This run uses the ASAP7 PDK with modified .lib files. The gates' delay, capacitance and power values were changed, so the results differ from those of the original ASAP7. The other PDK files (.lef, .gds, wire RC) are unchanged.

## src/rtl/div_mon_pkg.sv

```systemverilog
// div_mon_pkg
// Shared definitions for the divider error monitor: operand widths, the
// monitor state encoding and a saturating adder used by every statistic.
// No ports (package).

package div_mon_pkg;

   localparam int N_W = 16;
   localparam int D_W = 8;
   localparam int Q_W = 8;

   typedef enum logic [1:0] {
      IDLE = 2'd0,
      CALC = 2'd1,
      DONE = 2'd2
   } state_t;

   // Adds amount to value and clamps the result at limit. The callers keep
   // value <= limit, so the clamp is the only way the sum can leave range.
   // Operands are carried in 32 bits; callers cast back to their own width.
   function automatic logic [31:0] sat_inc(input logic [31:0] value,
                                           input logic [31:0] amount,
                                           input logic [31:0] limit);
      logic [32:0] sum;
      logic [31:0] result;
      sum = {1'b0, value} + {1'b0, amount};
      if (sum > {1'b0, limit}) begin
         result = limit;
      end else begin
         result = sum[31:0];
      end
      return result;
   endfunction

endpackage

```

## src/rtl/restoring_div_step.sv

```systemverilog
// restoring_div_step
// One combinational step of a restoring divider: shifts the next dividend
// bit into the partial remainder and subtracts the divisor if it fits.
// Ports:
//   p_in   - current 9-bit partial remainder
//   n_bit  - dividend bit brought down in this step
//   d      - divisor
//   p_out  - partial remainder after the step
//   q_bit  - quotient bit produced by the step

module restoring_div_step
   import div_mon_pkg::*;
(
   input  logic [8:0]     p_in,
   input  logic           n_bit,
   input  logic [D_W-1:0] d,
   output logic [8:0]     p_out,
   output logic           q_bit
);

   logic [9:0] t;
   logic [8:0] diff;

   // p_in never reaches d, so t fits in 9 bits in practice; keeping the top
   // bit in the compare makes the step correct for any p_in anyway.
   always_comb begin
      t    = {p_in, n_bit};
      diff = t[8:0] - {1'b0, d};
      if (t >= {2'b00, d}) begin
         q_bit = 1'b1;
         p_out = diff;
      end else begin
         q_bit = 1'b0;
         p_out = t[8:0];
      end
   end

endmodule

```

## src/rtl/div_error_monitor.sv

```systemverilog
// div_error_monitor
// Captures one operand pair with the approximate quotient/remainder produced
// by an approximate divider, recomputes the exact result with an 8-step
// restoring divider and accumulates quotient error statistics.
// Ports:
//   clk, rst_n            - clock, asynchronous active-low reset
//   in_valid / in_ready   - sample handshake (in_ready high only when idle)
//   n, d, q_apx, r_apx    - dividend, divisor and approximate results
//   clr                   - synchronous clear of all statistics
//   res_valid, res_ovf    - per-sample result pulse and overflow flag
//   q_exact, r_exact      - exact quotient and remainder of the last sample
//   q_err                 - |q_apx - q_exact| of the last sample
//   err_sum, sample_cnt   - saturating error sum and counted-sample count
//   max_err               - largest quotient error seen
//   mism_cnt, ovf_cnt     - saturating mismatch and overflow counts

module div_error_monitor
   import div_mon_pkg::*;
#(
   parameter int SUM_W = 32,
   parameter int CNT_W = 16
) (
   input  logic             clk,
   input  logic             rst_n,
   input  logic             in_valid,
   output logic             in_ready,
   input  logic [N_W-1:0]   n,
   input  logic [D_W-1:0]   d,
   input  logic [Q_W-1:0]   q_apx,
   input  logic [Q_W-1:0]   r_apx,
   input  logic             clr,
   output logic             res_valid,
   output logic             res_ovf,
   output logic [Q_W-1:0]   q_exact,
   output logic [Q_W-1:0]   r_exact,
   output logic [Q_W-1:0]   q_err,
   output logic [SUM_W-1:0] err_sum,
   output logic [SUM_W-1:0] sample_cnt,
   output logic [Q_W-1:0]   max_err,
   output logic [CNT_W-1:0] mism_cnt,
   output logic [CNT_W-1:0] ovf_cnt
);

   // Saturation limits expressed in the 32-bit width of sat_inc; SUM_W and
   // CNT_W are therefore limited to 32.
   localparam logic [31:0] SUM_MAX = 32'((64'd1 << SUM_W) - 64'd1);
   localparam logic [31:0] CNT_MAX = 32'((64'd1 << CNT_W) - 64'd1);

   state_t           state_q,      state_d;
   logic [2:0]       step_q,       step_d;
   logic [D_W-1:0]   n_lo_q,       n_lo_d;
   logic [D_W-1:0]   d_q,          d_d;
   logic [Q_W-1:0]   q_apx_q,      q_apx_d;
   logic [Q_W-1:0]   r_apx_q,      r_apx_d;
   logic [8:0]       p_q,          p_d;
   logic [Q_W-1:0]   q_acc_q,      q_acc_d;
   logic             res_valid_q,  res_valid_d;
   logic             res_ovf_q,    res_ovf_d;
   logic [Q_W-1:0]   q_exact_q,    q_exact_d;
   logic [Q_W-1:0]   r_exact_q,    r_exact_d;
   logic [Q_W-1:0]   q_err_q,      q_err_d;
   logic [SUM_W-1:0] err_sum_q,    err_sum_d;
   logic [SUM_W-1:0] sample_cnt_q, sample_cnt_d;
   logic [Q_W-1:0]   max_err_q,    max_err_d;
   logic [CNT_W-1:0] mism_cnt_q,   mism_cnt_d;
   logic [CNT_W-1:0] ovf_cnt_q,    ovf_cnt_d;

   logic [8:0]       p_next;
   logic             q_bit;
   logic             in_ovf;
   logic             sample_mism;

   // Only the low dividend byte is kept after acceptance: the high byte is
   // loaded straight into the partial remainder, which is where it lives
   // for the rest of the computation.
   restoring_div_step u_step (
      .p_in  (p_q),
      .n_bit (n_lo_q[3'd7 - step_q]),
      .d     (d_q),
      .p_out (p_next),
      .q_bit (q_bit)
   );

   // A quotient that does not fit in 8 bits (or a zero divisor) cannot be
   // produced by the divider, so such samples are only counted as overflow.
   assign in_ovf      = (d == '0) || (n[N_W-1:D_W] >= d);
   assign sample_mism = (q_apx_q != q_exact_q) || (r_apx_q != r_exact_q);

   always_comb begin
      state_d      = state_q;
      step_d       = step_q;
      n_lo_d       = n_lo_q;
      d_d          = d_q;
      q_apx_d      = q_apx_q;
      r_apx_d      = r_apx_q;
      p_d          = p_q;
      q_acc_d      = q_acc_q;
      res_valid_d  = 1'b0;
      res_ovf_d    = res_ovf_q;
      q_exact_d    = q_exact_q;
      r_exact_d    = r_exact_q;
      q_err_d      = q_err_q;
      err_sum_d    = err_sum_q;
      sample_cnt_d = sample_cnt_q;
      max_err_d    = max_err_q;
      mism_cnt_d   = mism_cnt_q;
      ovf_cnt_d    = ovf_cnt_q;

      case (state_q)
         IDLE: begin
            if (in_valid) begin
               n_lo_d  = n[D_W-1:0];
               d_d     = d;
               q_apx_d = q_apx;
               r_apx_d = r_apx;
               step_d  = 3'd0;
               q_acc_d = '0;
               p_d     = {1'b0, n[N_W-1:D_W]};
               if (in_ovf) begin
                  state_d     = DONE;
                  res_valid_d = 1'b1;
                  res_ovf_d   = 1'b1;
                  q_exact_d   = '0;
                  r_exact_d   = '0;
                  q_err_d     = '0;
               end else begin
                  state_d = CALC;
               end
            end
         end

         // Step k fills quotient bit 7-k, so the quotient is complete once
         // the step-7 bit has been written into q_acc_d.
         CALC: begin
            p_d                     = p_next;
            q_acc_d[3'd7 - step_q]  = q_bit;
            step_d                  = step_q + 3'd1;
            if (step_q == 3'd7) begin
               state_d     = DONE;
               step_d      = 3'd0;
               res_valid_d = 1'b1;
               res_ovf_d   = 1'b0;
               q_exact_d   = q_acc_d;
               r_exact_d   = p_next[7:0];
               if (q_apx_q >= q_acc_d) begin
                  q_err_d = q_apx_q - q_acc_d;
               end else begin
                  q_err_d = q_acc_d - q_apx_q;
               end
            end
         end

         // Statistics are taken from the registered result of this sample.
         DONE: begin
            state_d = IDLE;
            if (res_ovf_q) begin
               ovf_cnt_d = CNT_W'(sat_inc(32'(ovf_cnt_q), 32'd1, CNT_MAX));
            end else begin
               err_sum_d    = SUM_W'(sat_inc(32'(err_sum_q), 32'(q_err_q), SUM_MAX));
               sample_cnt_d = SUM_W'(sat_inc(32'(sample_cnt_q), 32'd1, SUM_MAX));
               if (q_err_q > max_err_q) begin
                  max_err_d = q_err_q;
               end
               if (sample_mism) begin
                  mism_cnt_d = CNT_W'(sat_inc(32'(mism_cnt_q), 32'd1, CNT_MAX));
               end
            end
         end

         default: begin
            state_d = IDLE;
         end
      endcase

      // A clear overrides any update on the same edge, including the one
      // from DONE, but leaves the computation and result registers alone.
      if (clr) begin
         err_sum_d    = '0;
         sample_cnt_d = '0;
         max_err_d    = '0;
         mism_cnt_d   = '0;
         ovf_cnt_d    = '0;
      end
   end

   // All state, operand, result and statistic registers.
   always_ff @(posedge clk or negedge rst_n) begin
      if (!rst_n) begin
         state_q      <= IDLE;
         step_q       <= '0;
         n_lo_q       <= '0;
         d_q          <= '0;
         q_apx_q      <= '0;
         r_apx_q      <= '0;
         p_q          <= '0;
         q_acc_q      <= '0;
         res_valid_q  <= 1'b0;
         res_ovf_q    <= 1'b0;
         q_exact_q    <= '0;
         r_exact_q    <= '0;
         q_err_q      <= '0;
         err_sum_q    <= '0;
         sample_cnt_q <= '0;
         max_err_q    <= '0;
         mism_cnt_q   <= '0;
         ovf_cnt_q    <= '0;
      end else begin
         state_q      <= state_d;
         step_q       <= step_d;
         n_lo_q       <= n_lo_d;
         d_q          <= d_d;
         q_apx_q      <= q_apx_d;
         r_apx_q      <= r_apx_d;
         p_q          <= p_d;
         q_acc_q      <= q_acc_d;
         res_valid_q  <= res_valid_d;
         res_ovf_q    <= res_ovf_d;
         q_exact_q    <= q_exact_d;
         r_exact_q    <= r_exact_d;
         q_err_q      <= q_err_d;
         err_sum_q    <= err_sum_d;
         sample_cnt_q <= sample_cnt_d;
         max_err_q    <= max_err_d;
         mism_cnt_q   <= mism_cnt_d;
         ovf_cnt_q    <= ovf_cnt_d;
      end
   end

   assign in_ready   = (state_q == IDLE);
   assign res_valid  = res_valid_q;
   assign res_ovf    = res_ovf_q;
   assign q_exact    = q_exact_q;
   assign r_exact    = r_exact_q;
   assign q_err      = q_err_q;
   assign err_sum    = err_sum_q;
   assign sample_cnt = sample_cnt_q;
   assign max_err    = max_err_q;
   assign mism_cnt   = mism_cnt_q;
   assign ovf_cnt    = ovf_cnt_q;

endmodule
```

## config.mk

```make
export PLATFORM = asap7
export DESIGN_NAME = div_error_monitor
export DESIGN_NICKNAME = d
export VERILOG_FILES = /design/src/rtl/div_mon_pkg.sv /design/src/rtl/restoring_div_step.sv /design/src/rtl/div_error_monitor.sv
export SDC_FILE = /design/constraint.sdc
export NUM_CORES = 1
export LEC_CHECK = 0
export BUFFER_PORTS_ARGS = -buffer_cell BUFx2_ASAP7_75t_R
export CORE_ASPECT_RATIO = 0.5
export CORE_UTILIZATION = 53
export CORNER = WC
export CTS_CLUSTER_DIAMETER = 8
export CTS_CLUSTER_SIZE = 20
export DETAILED_ROUTE_END_ITERATION = 8
export GPL_ROUTABILITY_DRIVEN = 0
export PLACE_DENSITY = 0.82
export SLEW_MARGIN = 20
export SYNTH_ARGS = -nofsm -noshare
export SYNTH_HDL_FRONTEND = slang
export SYNTH_SLANG_ARGS = --single-unit
export WC_NLDM_LIB_FILES = /design/modified/asap7sc7p5t_AO_RVT_SS_nldm_211120.lib /design/modified/asap7sc7p5t_INVBUF_RVT_SS_nldm_220122.lib /design/modified/asap7sc7p5t_OA_RVT_SS_nldm_211120.lib /design/modified/asap7sc7p5t_SIMPLE_RVT_SS_nldm_211120.lib /design/modified/asap7sc7p5t_SEQ_RVT_SS_nldm_220123.lib
```

## constraint.sdc

```tcl
# times in ps, capacitances in fF
create_clock -name clk -period 2340 [get_ports clk]
set_clock_uncertainty 5 [all_clocks]
set_input_delay 0 -clock clk [delete_from_list [all_inputs] [get_ports clk]]
set_output_delay 0 -clock clk [all_outputs]
set_load 10 [all_outputs]
```

## asap7_excerpts/config.mk

```make
# Excerpt of asap7/config.mk
# The design's config.mk overrides what is set with ?=.
export DONT_USE_CELLS          = *x1p*_ASAP7* *xp*_ASAP7*
export DONT_USE_CELLS          += SDF* ICG*
export IO_PLACER_H             ?= M4
export IO_PLACER_V             ?= M5
export MIN_ROUTING_LAYER       ?= M2
export MIN_CLK_ROUTING_LAYER   ?= M4
export MAX_ROUTING_LAYER       ?= M7
```

## asap7_excerpts/tech.lef

```lef
# Excerpt of asap7/lef/asap7_tech_1x_201209.lef
LAYER M1
  TYPE ROUTING ;
  DIRECTION VERTICAL ;
  PITCH 0.036 ;
  WIDTH 0.018 ;
END M1
LAYER M2
  TYPE ROUTING ;
  DIRECTION HORIZONTAL ;
  WIDTH 0.018 ;
  PITCH 0.045 0.036 ;
END M2
LAYER M3
  TYPE ROUTING ;
  DIRECTION VERTICAL ;
  PITCH 0.036 ;
  WIDTH 0.018 ;
END M3
LAYER M4
  TYPE ROUTING ;
  DIRECTION HORIZONTAL ;
  PITCH 0.048 ;
  WIDTH 0.024 ;
END M4
LAYER M5
  TYPE ROUTING ;
  DIRECTION VERTICAL ;
  PITCH 0.048 ;
  WIDTH 0.024 ;
END M5
LAYER M6
  TYPE ROUTING ;
  DIRECTION HORIZONTAL ;
  PITCH 0.064 ;
  WIDTH 0.032 ;
END M6
LAYER M7
  TYPE ROUTING ;
  DIRECTION VERTICAL ;
  PITCH 0.064 ;
  WIDTH 0.032 ;
  TYPE ROUTING ;
  DIRECTION VERTICAL ;
END M7
# Excerpt of asap7/lef/asap7sc7p5t_28_R_1x_220121a.lef
SITE asap7sc7p5t
  CLASS CORE ;
  SIZE 0.054 BY 0.270 ;
END asap7sc7p5t
```

## asap7_excerpts/setRC.tcl

```tcl
# Excerpt of asap7/setRC.tcl
# Resistance in kohm and capacitance in fF, per um of wire. Final timing uses extracted values instead.
set_layer_rc -layer M2 -resistance 4.62311E-02 -capacitance 1.84542E-01
set_layer_rc -layer M3 -resistance 3.63251E-02 -capacitance 1.53955E-01
set_layer_rc -layer M4 -resistance 2.03083E-02 -capacitance 1.89434E-01
set_layer_rc -layer M5 -resistance 1.93005E-02 -capacitance 1.71593E-01
set_layer_rc -layer M6 -resistance 1.18619E-02 -capacitance 1.76146E-01
set_layer_rc -layer M7 -resistance 1.25311E-02 -capacitance 1.47030E-01
set_wire_rc -signal -resistance 3.23151E-02 -capacitance 1.73323E-01
set_wire_rc -clock -resistance 5.13971E-02 -capacitance 1.44549E-01
```

## asap7_excerpts/modified/cells.lib

```liberty
/* modified .lib: these are not the original PDK's values */
/* An excerpt, not the whole library; the values are the modified ones that the flow read. It holds,
   for a selection of cell families, the type with the most total area after synthesis. It also
   covers part of the worst setup path after layout. Delay tables are given for some arcs of that
   path, cut to the rows and columns near its slews and loads. Where several tables fit an arc's
   edges, the slowest sets its delay; tables that set no delay on this path are left out. The other
   tables are samples, cut to their first index points. Units and nominal conditions, the same in
   each file, are given once. Other cells, attributes and tables are omitted. */
/* /design/modified/asap7sc7p5t_AO_RVT_SS_nldm_211120.lib (modified) */
library (asap7sc7p5t_AO_RVT_SS_nldm_211120) {
  delay_model : table_lookup;
  capacitive_load_unit (1,ff);
  leakage_power_unit : "1pW";
  time_unit : "1ps";
  voltage_unit : "1V";
  input_threshold_pct_fall : 50;
  input_threshold_pct_rise : 50;
  nom_voltage : 0.63;
  output_threshold_pct_fall : 50;
  output_threshold_pct_rise : 50;
  slew_lower_threshold_pct_fall : 10;
  slew_lower_threshold_pct_rise : 10;
  slew_upper_threshold_pct_fall : 90;
  slew_upper_threshold_pct_rise : 90;
  lu_table_template (delay_template_7x7_x1) {
    variable_1 : input_net_transition;
    variable_2 : total_output_net_capacitance;
  }
  power_lut_template (power_template_7x7_x1) {
    variable_1 : input_transition_time;
    variable_2 : total_output_net_capacitance;
  }
  cell (AO21x1_ASAP7_75t_R) {
    area : 0.08748;
    leakage_power () {
      value : 2919.89;
    }
    pin (Y) {
      direction : output;
      function : "(A1 * A2) + (B)";
      timing () {
        related_pin : "A1";
        timing_sense : positive_unate;
        timing_type : combinational;
        cell_rise (delay_template_7x7_x1) {
          index_1 ("5, 10, 20");
          index_2 ("0.72, 1.44");
          values ( \
            "24.7757, 30.0478", \
            "26.0436, 31.3188", \
            "28.4957, 33.7365" \
          );
        }
      }
      internal_power () {
        related_pin : "B";
        when : "(!A1 * !A2)";
        rise_power (power_template_7x7_x1) {
          index_1 ("5, 10, 20");
          index_2 ("0.72, 1.44, 2.88");
          values ( \
            "0.125502, 0.12962, 0.132766", \
            "0.121867, 0.126143, 0.129587", \
            "0.115183, 0.118967, 0.123251" \
          );
        }
      }
    }
    pin (A1) {
      direction : input;
      capacitance : 0.380734;
      rise_capacitance : 0.380734;
      fall_capacitance : 0.375224;
    }
    pin (A2) {
      direction : input;
      capacitance : 0.390906;
      rise_capacitance : 0.39073;
      fall_capacitance : 0.390906;
    }
    pin (B) {
      direction : input;
      capacitance : 0.391564;
      rise_capacitance : 0.388752;
      fall_capacitance : 0.391564;
    }
  }
}
/* /design/modified/asap7sc7p5t_INVBUF_RVT_SS_nldm_220122.lib (modified) */
library (asap7sc7p5t_INVBUF_RVT_SS_nldm_211120) {
  lu_table_template (delay_template_7x7_x1) {
    variable_1 : input_net_transition;
    variable_2 : total_output_net_capacitance;
  }
  power_lut_template (power_template_7x7_x1) {
    variable_1 : input_transition_time;
    variable_2 : total_output_net_capacitance;
  }
  cell (BUFx2_ASAP7_75t_R) {
    area : 0.0729;
    leakage_power () {
      value : 3696.36;
    }
    pin (Y) {
      direction : output;
      function : "A";
      timing () {
        related_pin : "A";
        timing_sense : positive_unate;
        timing_type : combinational;
        cell_rise (delay_template_7x7_x1) {
          index_1 ("5, 10");
          index_2 ("1.44, 2.88, 5.76");
          values ( \
            "25.1393, 30.5959, 40.5464", \
            "27.0933, 32.5744, 42.4224" \
          );
        }
      }
      internal_power () {
        related_pin : "A";
        rise_power (power_template_7x7_x1) {
          index_1 ("5, 10");
          index_2 ("1.44, 2.88, 5.76");
          values ( \
            "0.157474, 0.164647, 0.17026", \
            "0.155297, 0.162229, 0.167902" \
          );
        }
      }
    }
    pin (A) {
      direction : input;
      capacitance : 0.410265;
      rise_capacitance : 0.410265;
      fall_capacitance : 0.410164;
    }
  }
  cell (INVx1_ASAP7_75t_R) {
    area : 0.04374;
    leakage_power () {
      value : 813.232;
    }
    pin (Y) {
      direction : output;
      function : "!A";
      timing () {
        related_pin : "A";
        timing_sense : negative_unate;
        timing_type : combinational;
        cell_fall (delay_template_7x7_x1) {
          index_1 ("80, 160");
          index_2 ("0.72, 1.44");
          values ( \
            "29.0695, 38.7059", \
            "39.3374, 52.6438" \
          );
        }
      }
    }
    pin (A) {
      direction : input;
      capacitance : 0.578766;
      rise_capacitance : 0.578766;
      fall_capacitance : 0.578112;
    }
  }
}
/* /design/modified/asap7sc7p5t_OA_RVT_SS_nldm_211120.lib (modified) */
library (asap7sc7p5t_OA_RVT_SS_nldm_211120) {
  lu_table_template (delay_template_7x7_x1) {
    variable_1 : input_net_transition;
    variable_2 : total_output_net_capacitance;
  }
  cell (OA211x2_ASAP7_75t_R) {
    area : 0.11664;
    leakage_power () {
      value : 4175.18;
    }
    pin (Y) {
      direction : output;
      function : "(A1 * B * C) + (A2 * B * C)";
      timing () {
        related_pin : "A1";
        timing_sense : positive_unate;
        timing_type : combinational;
        cell_rise (delay_template_7x7_x1) {
          index_1 ("5, 10");
          index_2 ("1.44, 2.88, 5.76");
          values ( \
            "31.0238, 36.3739, 45.3295", \
            "32.1615, 37.4985, 46.465" \
          );
        }
      }
    }
    pin (A1) {
      direction : input;
      capacitance : 0.362014;
      rise_capacitance : 0.360043;
      fall_capacitance : 0.362014;
    }
    pin (A2) {
      direction : input;
      capacitance : 0.385122;
      rise_capacitance : 0.385122;
      fall_capacitance : 0.384762;
    }
    pin (B) {
      direction : input;
      capacitance : 0.291954;
      rise_capacitance : 0.291954;
      fall_capacitance : 0.287948;
    }
    pin (C) {
      direction : input;
      capacitance : 0.300125;
      rise_capacitance : 0.300125;
      fall_capacitance : 0.294615;
    }
  }
}
/* /design/modified/asap7sc7p5t_SIMPLE_RVT_SS_nldm_211120.lib (modified) */
library (asap7sc7p5t_SIMPLE_RVT_SS_nldm_211120) {
  lu_table_template (delay_template_7x7_x1) {
    variable_1 : input_net_transition;
    variable_2 : total_output_net_capacitance;
  }
  cell (AND2x2_ASAP7_75t_R) {
    area : 0.08748;
    leakage_power () {
      value : 4042.64;
    }
    pin (Y) {
      direction : output;
      function : "(A * B)";
    }
    pin (A) {
      direction : input;
      capacitance : 0.384847;
      rise_capacitance : 0.384847;
      fall_capacitance : 0.375952;
    }
    pin (B) {
      direction : input;
      capacitance : 0.421734;
      rise_capacitance : 0.421304;
      fall_capacitance : 0.421734;
    }
  }
  cell (AND3x1_ASAP7_75t_R) {
    area : 0.08748;
    pin (Y) {
      direction : output;
      function : "(A * B * C)";
      timing () {
        related_pin : "C";
        timing_sense : positive_unate;
        timing_type : combinational;
        cell_rise (delay_template_7x7_x1) {
          index_1 ("10, 20, 40");
          index_2 ("0.72, 1.44");
          values ( \
            "26.8889, 31.3709", \
            "28.4684, 32.9297", \
            "31.3377, 35.8163" \
          );
        }
      }
    }
    pin (A) {
      direction : input;
      capacitance : 0.471854;
      rise_capacitance : 0.47046;
      fall_capacitance : 0.471854;
    }
    pin (B) {
      direction : input;
      capacitance : 0.439574;
      rise_capacitance : 0.439574;
      fall_capacitance : 0.431706;
    }
    pin (C) {
      direction : input;
      capacitance : 0.438895;
      rise_capacitance : 0.438895;
      fall_capacitance : 0.429506;
    }
  }
  cell (FAx1_ASAP7_75t_R) {
    area : 0.20412;
    pin (CON) {
      direction : output;
      function : "(!A * !B) + (!A * !CI) + (!B * !CI)";
      timing () {
        related_pin : "CI";
        timing_sense : negative_unate;
        timing_type : combinational;
        when : "(!A * B)";
        cell_rise (delay_template_7x7_x1) {
          index_1 ("20, 40, 80");
          index_2 ("1.44, 2.88");
          values ( \
            "48.5978, 70.4256", \
            "55.6224, 77.6719", \
            "70.3665, 92.1809" \
          );
        }
      }
    }
    pin (SN) {
      direction : output;
      function : "(A * B * !CI) + (A * !B * CI) + (!A * B * CI) + (!A * !B * !CI)";
    }
    pin (A) {
      direction : input;
      capacitance : 1.64779;
      rise_capacitance : 1.64779;
      fall_capacitance : 1.64456;
    }
    pin (B) {
      direction : input;
      capacitance : 1.80297;
      rise_capacitance : 1.80198;
      fall_capacitance : 1.80297;
    }
    pin (CI) {
      direction : input;
      capacitance : 1.36818;
      rise_capacitance : 1.36367;
      fall_capacitance : 1.36818;
    }
  }
  cell (MAJx2_ASAP7_75t_R) {
    area : 0.13122;
    leakage_power () {
      value : 4116.69;
    }
    pin (Y) {
      direction : output;
      function : "(A * B) + (A * C) + (B * C)";
    }
    pin (A) {
      direction : input;
      capacitance : 0.544762;
      rise_capacitance : 0.544482;
      fall_capacitance : 0.544762;
    }
    pin (B) {
      direction : input;
      capacitance : 1.02531;
      rise_capacitance : 1.01707;
      fall_capacitance : 1.02531;
    }
    pin (C) {
      direction : input;
      capacitance : 0.864969;
      rise_capacitance : 0.864969;
      fall_capacitance : 0.863296;
    }
  }
  cell (NAND2x1_ASAP7_75t_R) {
    area : 0.08748;
    leakage_power () {
      value : 1886.82;
    }
    pin (Y) {
      direction : output;
      function : "(!A) + (!B)";
      timing () {
        related_pin : "B";
        timing_sense : negative_unate;
        timing_type : combinational;
        cell_rise (delay_template_7x7_x1) {
          index_1 ("40, 80, 160, 320");
          index_2 ("1.44, 2.88, 5.76, 11.52");
          values ( \
            "28.7999, 38.438, 56.6717, 92.716", \
            "38.526, 51.573, 71.3286, 107.348", \
            "52.0142, 70.1026, 97.2004, 137.553", \
            "70.5411, 94.8087, 132.093, 188.195" \
          );
        }
      }
    }
    pin (A) {
      direction : input;
      capacitance : 0.675176;
      rise_capacitance : 0.675176;
      fall_capacitance : 0.651467;
    }
    pin (B) {
      direction : input;
      capacitance : 0.674844;
      rise_capacitance : 0.674777;
      fall_capacitance : 0.674844;
    }
  }
  cell (NOR2x1_ASAP7_75t_R) {
    area : 0.08748;
    leakage_power () {
      value : 2840.31;
    }
    pin (Y) {
      direction : output;
      function : "(!A * !B)";
      timing () {
        related_pin : "A";
        timing_sense : negative_unate;
        timing_type : combinational;
        cell_rise (delay_template_7x7_x1) {
          index_1 ("5, 10");
          index_2 ("0.72, 1.44");
          values ( \
            "13.9447, 18.5948", \
            "15.5768, 20.2614" \
          );
        }
      }
    }
    pin (A) {
      direction : input;
      capacitance : 0.968411;
      rise_capacitance : 0.940485;
      fall_capacitance : 0.968411;
    }
    pin (B) {
      direction : input;
      capacitance : 0.984324;
      rise_capacitance : 0.984324;
      fall_capacitance : 0.982549;
    }
  }
  cell (OR3x1_ASAP7_75t_R) {
    area : 0.08748;
    leakage_power () {
      value : 1826.64;
    }
    pin (Y) {
      direction : output;
      function : "(A) + (B) + (C)";
    }
    pin (A) {
      direction : input;
      capacitance : 0.560163;
      rise_capacitance : 0.560163;
      fall_capacitance : 0.559408;
    }
    pin (B) {
      direction : input;
      capacitance : 0.521121;
      rise_capacitance : 0.514395;
      fall_capacitance : 0.521121;
    }
    pin (C) {
      direction : input;
      capacitance : 0.521652;
      rise_capacitance : 0.51254;
      fall_capacitance : 0.521652;
    }
  }
  cell (OR4x1_ASAP7_75t_R) {
    area : 0.10206;
    pin (Y) {
      direction : output;
      function : "(A) + (B) + (C) + (D)";
      timing () {
        related_pin : "C";
        timing_sense : positive_unate;
        timing_type : combinational;
        cell_fall (delay_template_7x7_x1) {
          index_1 ("40, 80");
          index_2 ("2.88, 5.76, 11.52");
          values ( \
            "98.2129, 119.094, 156.066", \
            "106.423, 127.461, 164.509" \
          );
        }
      }
    }
    pin (A) {
      direction : input;
      capacitance : 0.565068;
      rise_capacitance : 0.565068;
      fall_capacitance : 0.562193;
    }
    pin (B) {
      direction : input;
      capacitance : 0.520078;
      rise_capacitance : 0.513551;
      fall_capacitance : 0.520078;
    }
    pin (C) {
      direction : input;
      capacitance : 0.51597;
      rise_capacitance : 0.507906;
      fall_capacitance : 0.51597;
    }
    pin (D) {
      direction : input;
      capacitance : 0.535445;
      rise_capacitance : 0.525597;
      fall_capacitance : 0.535445;
    }
  }
  cell (TIEHIx1_ASAP7_75t_R) {
    area : 0.04374;
    leakage_power () {
      value : 2.15547;
    }
    pin (H) {
      direction : output;
      function : "1";
    }
  }
  cell (XNOR2x2_ASAP7_75t_R) {
    area : 0.16038;
    leakage_power () {
      value : 4165.55;
    }
    pin (Y) {
      direction : output;
      function : "(A * B) + (!A * !B)";
      timing () {
        related_pin : "A";
        timing_sense : positive_unate;
        timing_type : combinational;
        when : "B";
        cell_rise (delay_template_7x7_x1) {
          index_1 ("5, 10");
          index_2 ("1.44, 2.88");
          values ( \
            "29.9701, 35.5011", \
            "31.2139, 36.7468" \
          );
        }
      }
    }
    pin (A) {
      direction : input;
      capacitance : 0.712731;
      rise_capacitance : 0.712088;
      fall_capacitance : 0.712731;
    }
    pin (B) {
      direction : input;
      capacitance : 0.678445;
      rise_capacitance : 0.678445;
      fall_capacitance : 0.611182;
    }
  }
}
/* /design/modified/asap7sc7p5t_SEQ_RVT_SS_nldm_220123.lib (modified) */
library (asap7sc7p5t_SEQ_RVT_SS_nldm_220123) {
  lu_table_template (delay_template_7x7) {
    variable_1 : input_net_transition;
    variable_2 : total_output_net_capacitance;
  }
  power_lut_template (passive_power_template_7x1) {
    variable_1 : input_transition_time;
  }
  cell (DFFASRHQNx1_ASAP7_75t_R) {
    area : 0.37908;
    leakage_power () {
      value : 6166.76;
    }
    pin (QN) {
      direction : output;
      function : "IQN";
      timing () {
        related_pin : "CLK";
        timing_sense : non_unate;
        timing_type : rising_edge;
        cell_fall (delay_template_7x7) {
          index_1 ("10, 20");
          index_2 ("1.44, 2.88, 5.76");
          values ( \
            "102.538, 118.44, 141.44", \
            "106.657, 122.565, 145.575" \
          );
        }
      }
    }
    pin (CLK) {
      direction : input;
      capacitance : 0.325487;
      rise_capacitance : 0.325487;
      fall_capacitance : 0.325047;
      internal_power () {
        when : "(!D * !RESETN * !SETN * !QN)";
        rise_power (passive_power_template_7x1) {
          index_1 ("5, 10");
          values ( \
            "0.396941, 0.394002" \
          );
        }
      }
    }
    pin (D) {
      direction : input;
      capacitance : 0.395858;
      rise_capacitance : 0.395858;
      fall_capacitance : 0.39127;
    }
    pin (RESETN) {
      direction : input;
      capacitance : 0.528019;
      rise_capacitance : 0.528019;
      fall_capacitance : 0.525799;
    }
    pin (SETN) {
      direction : input;
      capacitance : 0.769807;
      rise_capacitance : 0.769807;
      fall_capacitance : 0.769425;
    }
    ff (IQN,IQNN) {
      clear : "!SETN";
      clocked_on : "CLK";
      next_state : "!D";
      preset : "!RESETN";
    }
  }
}
```

(results with the modified .lib)
Cells and area after synthesis, for the excerpt's cell types
- cells by type (cell ; count ; total area (um^2)):
    DFFASRHQNx1 ; 184 ; 69.751
    BUFx2 ; 179 ; 13.049
    AO21x1 ; 146 ; 12.772
    INVx1 ; 226 ; 9.885
    NOR2x1 ; 75 ; 6.561
    OR3x1 ; 70 ; 6.124
    AND2x2 ; 49 ; 4.287
    OA211x2 ; 36 ; 4.199
    MAJx2 ; 30 ; 3.937
    NAND2x1 ; 43 ; 3.762
    XNOR2x2 ; 23 ; 3.689
    AND3x1 ; 31 ; 2.712
    OR4x1 ; 19 ; 1.939
    FAx1 ; 6 ; 1.225
    TIEHIx1 ; 1 ; 0.044
    types not in the excerpt (29) ; 299 ; 37.106
    all cells ; 1417 ; 181.040

Slew, load and delay along the final worst setup path
With extracted wires. A load is pins plus wire; the timer also models wire resistance, so a delay can differ from the table's value at that load.
- kind: register to register
- launch clock arrival: 109.5 ps
- arcs (cell ; timing arc ; edge in and out ; wire delay to the input (ps) ; input transition (ps) ; load (fF) ; arc delay (ps) ; output arrival (ps)):
    DFFASRHQNx1 ; CLK->QN ; rise->fall ; 0.0 ; 19.7 ; 2.58 ; 119.1 ; 228.6
    OR2x2 ; B->Y ; fall->fall ; 0.1 ; 64.3 ; 2.96 ; 70.7 ; 299.4
    MAJx2 ; C->Y ; fall->fall ; 0.2 ; 33.0 ; 1.14 ; 56.1 ; 355.6
    MAJx2 ; C->Y ; fall->fall ; 0.1 ; 22.5 ; 1.66 ; 55.0 ; 410.8
    MAJx2 ; C->Y ; fall->fall ; 0.1 ; 26.2 ; 1.03 ; 53.4 ; 464.3
    MAJx2 ; C->Y ; fall->fall ; 0.1 ; 22.0 ; 1.76 ; 55.3 ; 519.7
    MAJx2 ; C->Y ; fall->fall ; 0.1 ; 26.6 ; 1.28 ; 54.6 ; 574.5
    MAJx2 ; C->Y ; fall->fall ; 0.1 ; 23.4 ; 1.40 ; 54.2 ; 628.8
    FAx1 ; CI->CON ; fall->rise ; 0.1 ; 23.9 ; 2.18 ; 61.2 ; 690.1
    INVx1 ; A->Y ; rise->fall ; 0.3 ; 117.9 ; 0.57 ; 31.5 ; 721.8
    OR3x1 ; C->Y ; fall->fall ; 0.0 ; 35.2 ; 4.21 ; 88.2 ; 810.1
    OR4x1 ; C->Y ; fall->fall ; 0.5 ; 69.5 ; 3.74 ; 110.4 ; 920.9
    OR4x1 ; C->Y ; fall->fall ; 0.3 ; 68.6 ; 4.23 ; 113.8 ; 1035.0
    OR4x1 ; D->Y ; fall->fall ; 0.3 ; 75.7 ; 3.24 ; 107.9 ; 1143.2
    OR4x1 ; D->Y ; fall->fall ; 0.4 ; 62.6 ; 4.07 ; 111.5 ; 1255.1
    OR4x1 ; D->Y ; fall->fall ; 0.5 ; 73.4 ; 2.09 ; 97.9 ; 1353.5
    OR3x1 ; C->Y ; fall->fall ; 0.2 ; 48.0 ; 8.10 ; 115.5 ; 1469.2
    NAND2x1 ; B->Y ; fall->rise ; 1.5 ; 119.7 ; 4.35 ; 72.5 ; 1543.1
    OR3x1 ; C->Y ; rise->rise ; 0.3 ; 102.0 ; 0.50 ; 52.6 ; 1596.0
    AND3x1 ; C->Y ; rise->rise ; 0.0 ; 18.6 ; 0.56 ; 27.3 ; 1623.3
- arrival: 1623.3 ps
- data required time: 2407.4 ps
- slack: 784.1 ps

(results with the modified .lib)
==> results.py <==
metrics = {
    "clock_tree": {
        "htreeDepth": 4,
        "cts_buffers": 17,
        "clk_latency_ps": 112,
        "clock-sinks": 184,
        "postCtsHoldBufs": 161,
        "cts-root-buf": "BUFx8",
        "clockBufferDepth": 2,
        "cts_setup_buffers": 0,
        "path_clk_slew_ps": 20,
        "tritoncts": "built",
    },
    "die": {
        "ios": 175,
        "die-area_um2": 424,
        "die_y_um": 15.1,
        "die_w_um": 28.1,
        "start_util": 0.536,
        "core_um2": 338,
        "num_rows": 48,
    },
    "cells_and_area": {
        "finalNetCount": 1813,
        "area_growth_pct": 15.6,
        "fill_cells": 1766,
        "drive_gt1_frac": 0.359,
        "fin_area_um2": 209,
        "final_core_util": 0.619,
        "diodes": 0,
    },
    "placed_design": {
        "place_hpwl_mm": 2.64,
        "place_area_um2": 190,
        "dp_slack_ps": 807,
        "io_buffers": 174,
    },
    "worst_hold_path": {
        "hold_path_class": "input pin to flip-flop",
    },
    "synthesis": {
        "synthCells": 1417,
        "synth_area_um2": 181,
        "synth-seq-area-share": 0.385,
        "yosysTopAreaCell": "DFFASRHQNx1",
        "postSynthAreaPerCell_um2": 0.128,
        "synth_top_cell_area_share": 0.385,
        "synth_warnings": 1,
        "synth-seq-cells": 184,
        "ys_top_cells_by_area": "DFFASRHQNx1, BUFx2, AO21x1, INVx1, NOR2x1",
        "synthArstFlopShare": 1.00,
        "synth_top_flop_cell": "DFFASRHQNx1",
        "synth_cell_types": 44,
    },
    "timing": {
        "finalCritPeriodShare": 0.665,
        "hold_slack_ps": 3.78,
        "hold_viol_final": 0,
        "max_freq_ghz": 0.643,
        "rsz0062_at_grt": "no",
        "maxSlewViolCount": 0,
        "setup_violations": 0,
        "worst_pin_slew_ps": 231,
        "setup_tns_ps": 0,
        "relSlewSlack": 0.279,
        "min_period_ps": 1556,
        "fin_ws_ps": 784,
    },
    "power_and_ir_drop": {
        "ir_worst_vdd_mv": 1.11,
        "cellPowerDensity_nw_per_um2": 2290,
        "netSwitchingPower_uw": 137,
        "p_int_uw": 340,
        "combPwrFrac": 0.523,
        "clockPowerShare": 0.172,
        "leakage_uw": 3.95,
        "switching_share": 0.285,
        "seq_power_share": 0.305,
    },
    "worst_setup_path": {
        "path_max_fanout": 13,
        "end_kind": "flip-flop",
        "required_ps": 2407,
        "critPathKind": "flip-flop to flip-flop",
        "critPathLaunchType": "flip-flop",
        "worstPathArrival_ps": 1623,
    },
    "global_route": {
        "grt_pass1_vias": 12800,
        "grt_pass1_wl_mm": 6.23,
        "grt_max_degree": 100,
        "grt-ovfl-total": 0,
        "track_usage": 0.111,
    },
    "drt": {
        "wl_mm": 3.91,
        "wl_per_cell_um": 2.06,
        "drtPass1Iterations": 6,
        "drcViolationCount": 0,
        "num_vias": 13900,
        "drtIter0Drc": 350,
        "via_per_inst": 7.33,
        "ant_nets": 0,
    },
    "outcome": {
        "status": "finished, final reports clean",
    },
    "job": {
        "maxCapViolations": 0,
    },
}
==> metal layers <==
metal / GRT usage / vias up / wire, um
M7: 0 / - / 0
M6: 0 / 0 / 0
M5: 0.0314 / 2 / 155
M4: 0.0219 / 199 / 367
M3: 0.245 / 977 / 2070
M2: 0.242 / 7587 / 1320
M1: - / 5147 / -
==> synth_stat cells, types with 2 or more instances <==
cell type    count
XOR2x2          12
OR3x1           70
AOI22x1          3
INVx2            6
BUFx2          179
OR2x2           37
AND2x2          49
NAND3x1          2
AO21x1         146
INVx1          226
MAJx2           30
AO32x1          45
AO22x1           8
XNOR2x2         23
AND3x1          31
BUFx3            2
OA21x2          41
AOI21x1         14
DFFASRHQNx1    184
AO31x2           2
NOR2x1          75
OA211x2         36
OAI21x1         22
OR4x1           19
FAx1             6
BUFx6f          20
NAND2x1         43
AND4x1           3
OA31x2           4
OAI22x1         13
OR2x4            5
AO211x2          2
OR5x2            3
AOI211x1         9
OR4x2            7
AO221x1         32
==> metrics by stage <==
stage	cells	total power, uW
finish	1897	480
global route	1897	493
CTS	1897	478
detailed placement	1704	383
global placement	1704	382
floorplan	1600	380
==> state kept, by name, indices dropped and copies added (netlist names) <==
| name | flops |
|---|---|
| state_q | 2 |
| q_exact | 8 |
| q_apx_q | 8 |
| res_valid | 1 |
| q_acc_q | 8 |
| step_q | 3 |
| p_q | 9 |
| err_sum | 32 |
| mism_cnt | 16 |
| r_exact | 8 |
| ovf_cnt | 16 |
| r_apx_q | 8 |
| max_err | 8 |
| q_err | 8 |
| n_lo_q | 8 |
| res_ovf | 1 |
| sample_cnt | 32 |
| d_q | 8 |
==> kinds of logic after synthesis <==
family | after synthesis | share of synthesized area
buf+inv | 433 | 0.146
compound gates | 379 | 0.234
simple gates | 349 | 0.175
flops | 184 | 0.385
fa+ha+maj | 36 | 0.0285
xor+xnor | 35 | 0.0310
other cells | 1 | 0.000242
==> critical path, cell delays in order (launching register included) <==
cell,delay (ps)
DFFASRHQNx1,119
OR2x2,71
MAJx2,56
MAJx2,55
MAJx2,53
MAJx2,55
MAJx2,55
MAJx2,54
FAx1,61
INVx1,32
OR3x1,88
OR4x1,110
OR4x1,114
OR4x1,108
OR4x1,112
OR4x1,98
OR3x1,116
NAND2x1,72
OR3x1,53
AND3x1,27
==> layout by cell type (no fill, tap or decap), types with 32 or more instances in the layout <==
master	n
AND2x2	49
AO21x1	146
AO221x1	32
AO32x1	45
BUFx2	333
DFFASRHQNx1	184
INVx1	225
NAND2x1	43
NOR2x1	75
OA211x2	36
OA21x2	41
OR2x2	37
OR3x1	70
TIEHIx1	184
==> power by group through the flow <==
stage | Clock (uW) | Sequential [uW] | Combinational [uW]
6_report | 82.5 | 147 | 251
5_1_grt | 85.4 | 148 | 259
4_1_cts | 83.1 | 146 | 249
3_5_place_dp | 0 | 148 | 235
3_3_place_gp | 0 | 148 | 234
2_1_floorplan | 0 | 141 | 239
==> cell type report <==
type / instances / area [um2] / area share
clock buffer: 19 / 6.18 / 0.0295
clock inverter: 13 / 1.15 / 0.00550
inverter: 232 / 10.2 / 0.0490
multi-input combinational: 799 / 84.9 / 0.405
sequential: 184 / 69.8 / 0.333
tap: 121 / 3.53 / 0.0169
tie: 184 / 8.05 / 0.0384
timing repair buffer: 345 / 25.6 / 0.122
==> worst paths after layout <==
kind                            cells past startpoint            end     start  slack (ps)
worst max-delay path                               19    err_sum[24]  q_err[0]         784
worst min-delay path                                4     state_q[0]  in_valid           4
max in group asynchronous                           6    err_sum[19]     rst_n        2215
min in group asynchronous                           6  sample_cnt[6]     rst_n          16
worst max register to register                     19    err_sum[24]  q_err[0]         784
worst min register to register                      1     max_err[0]  q_err[0]          83
Note: power is estimated with default switching activity, not from simulation.
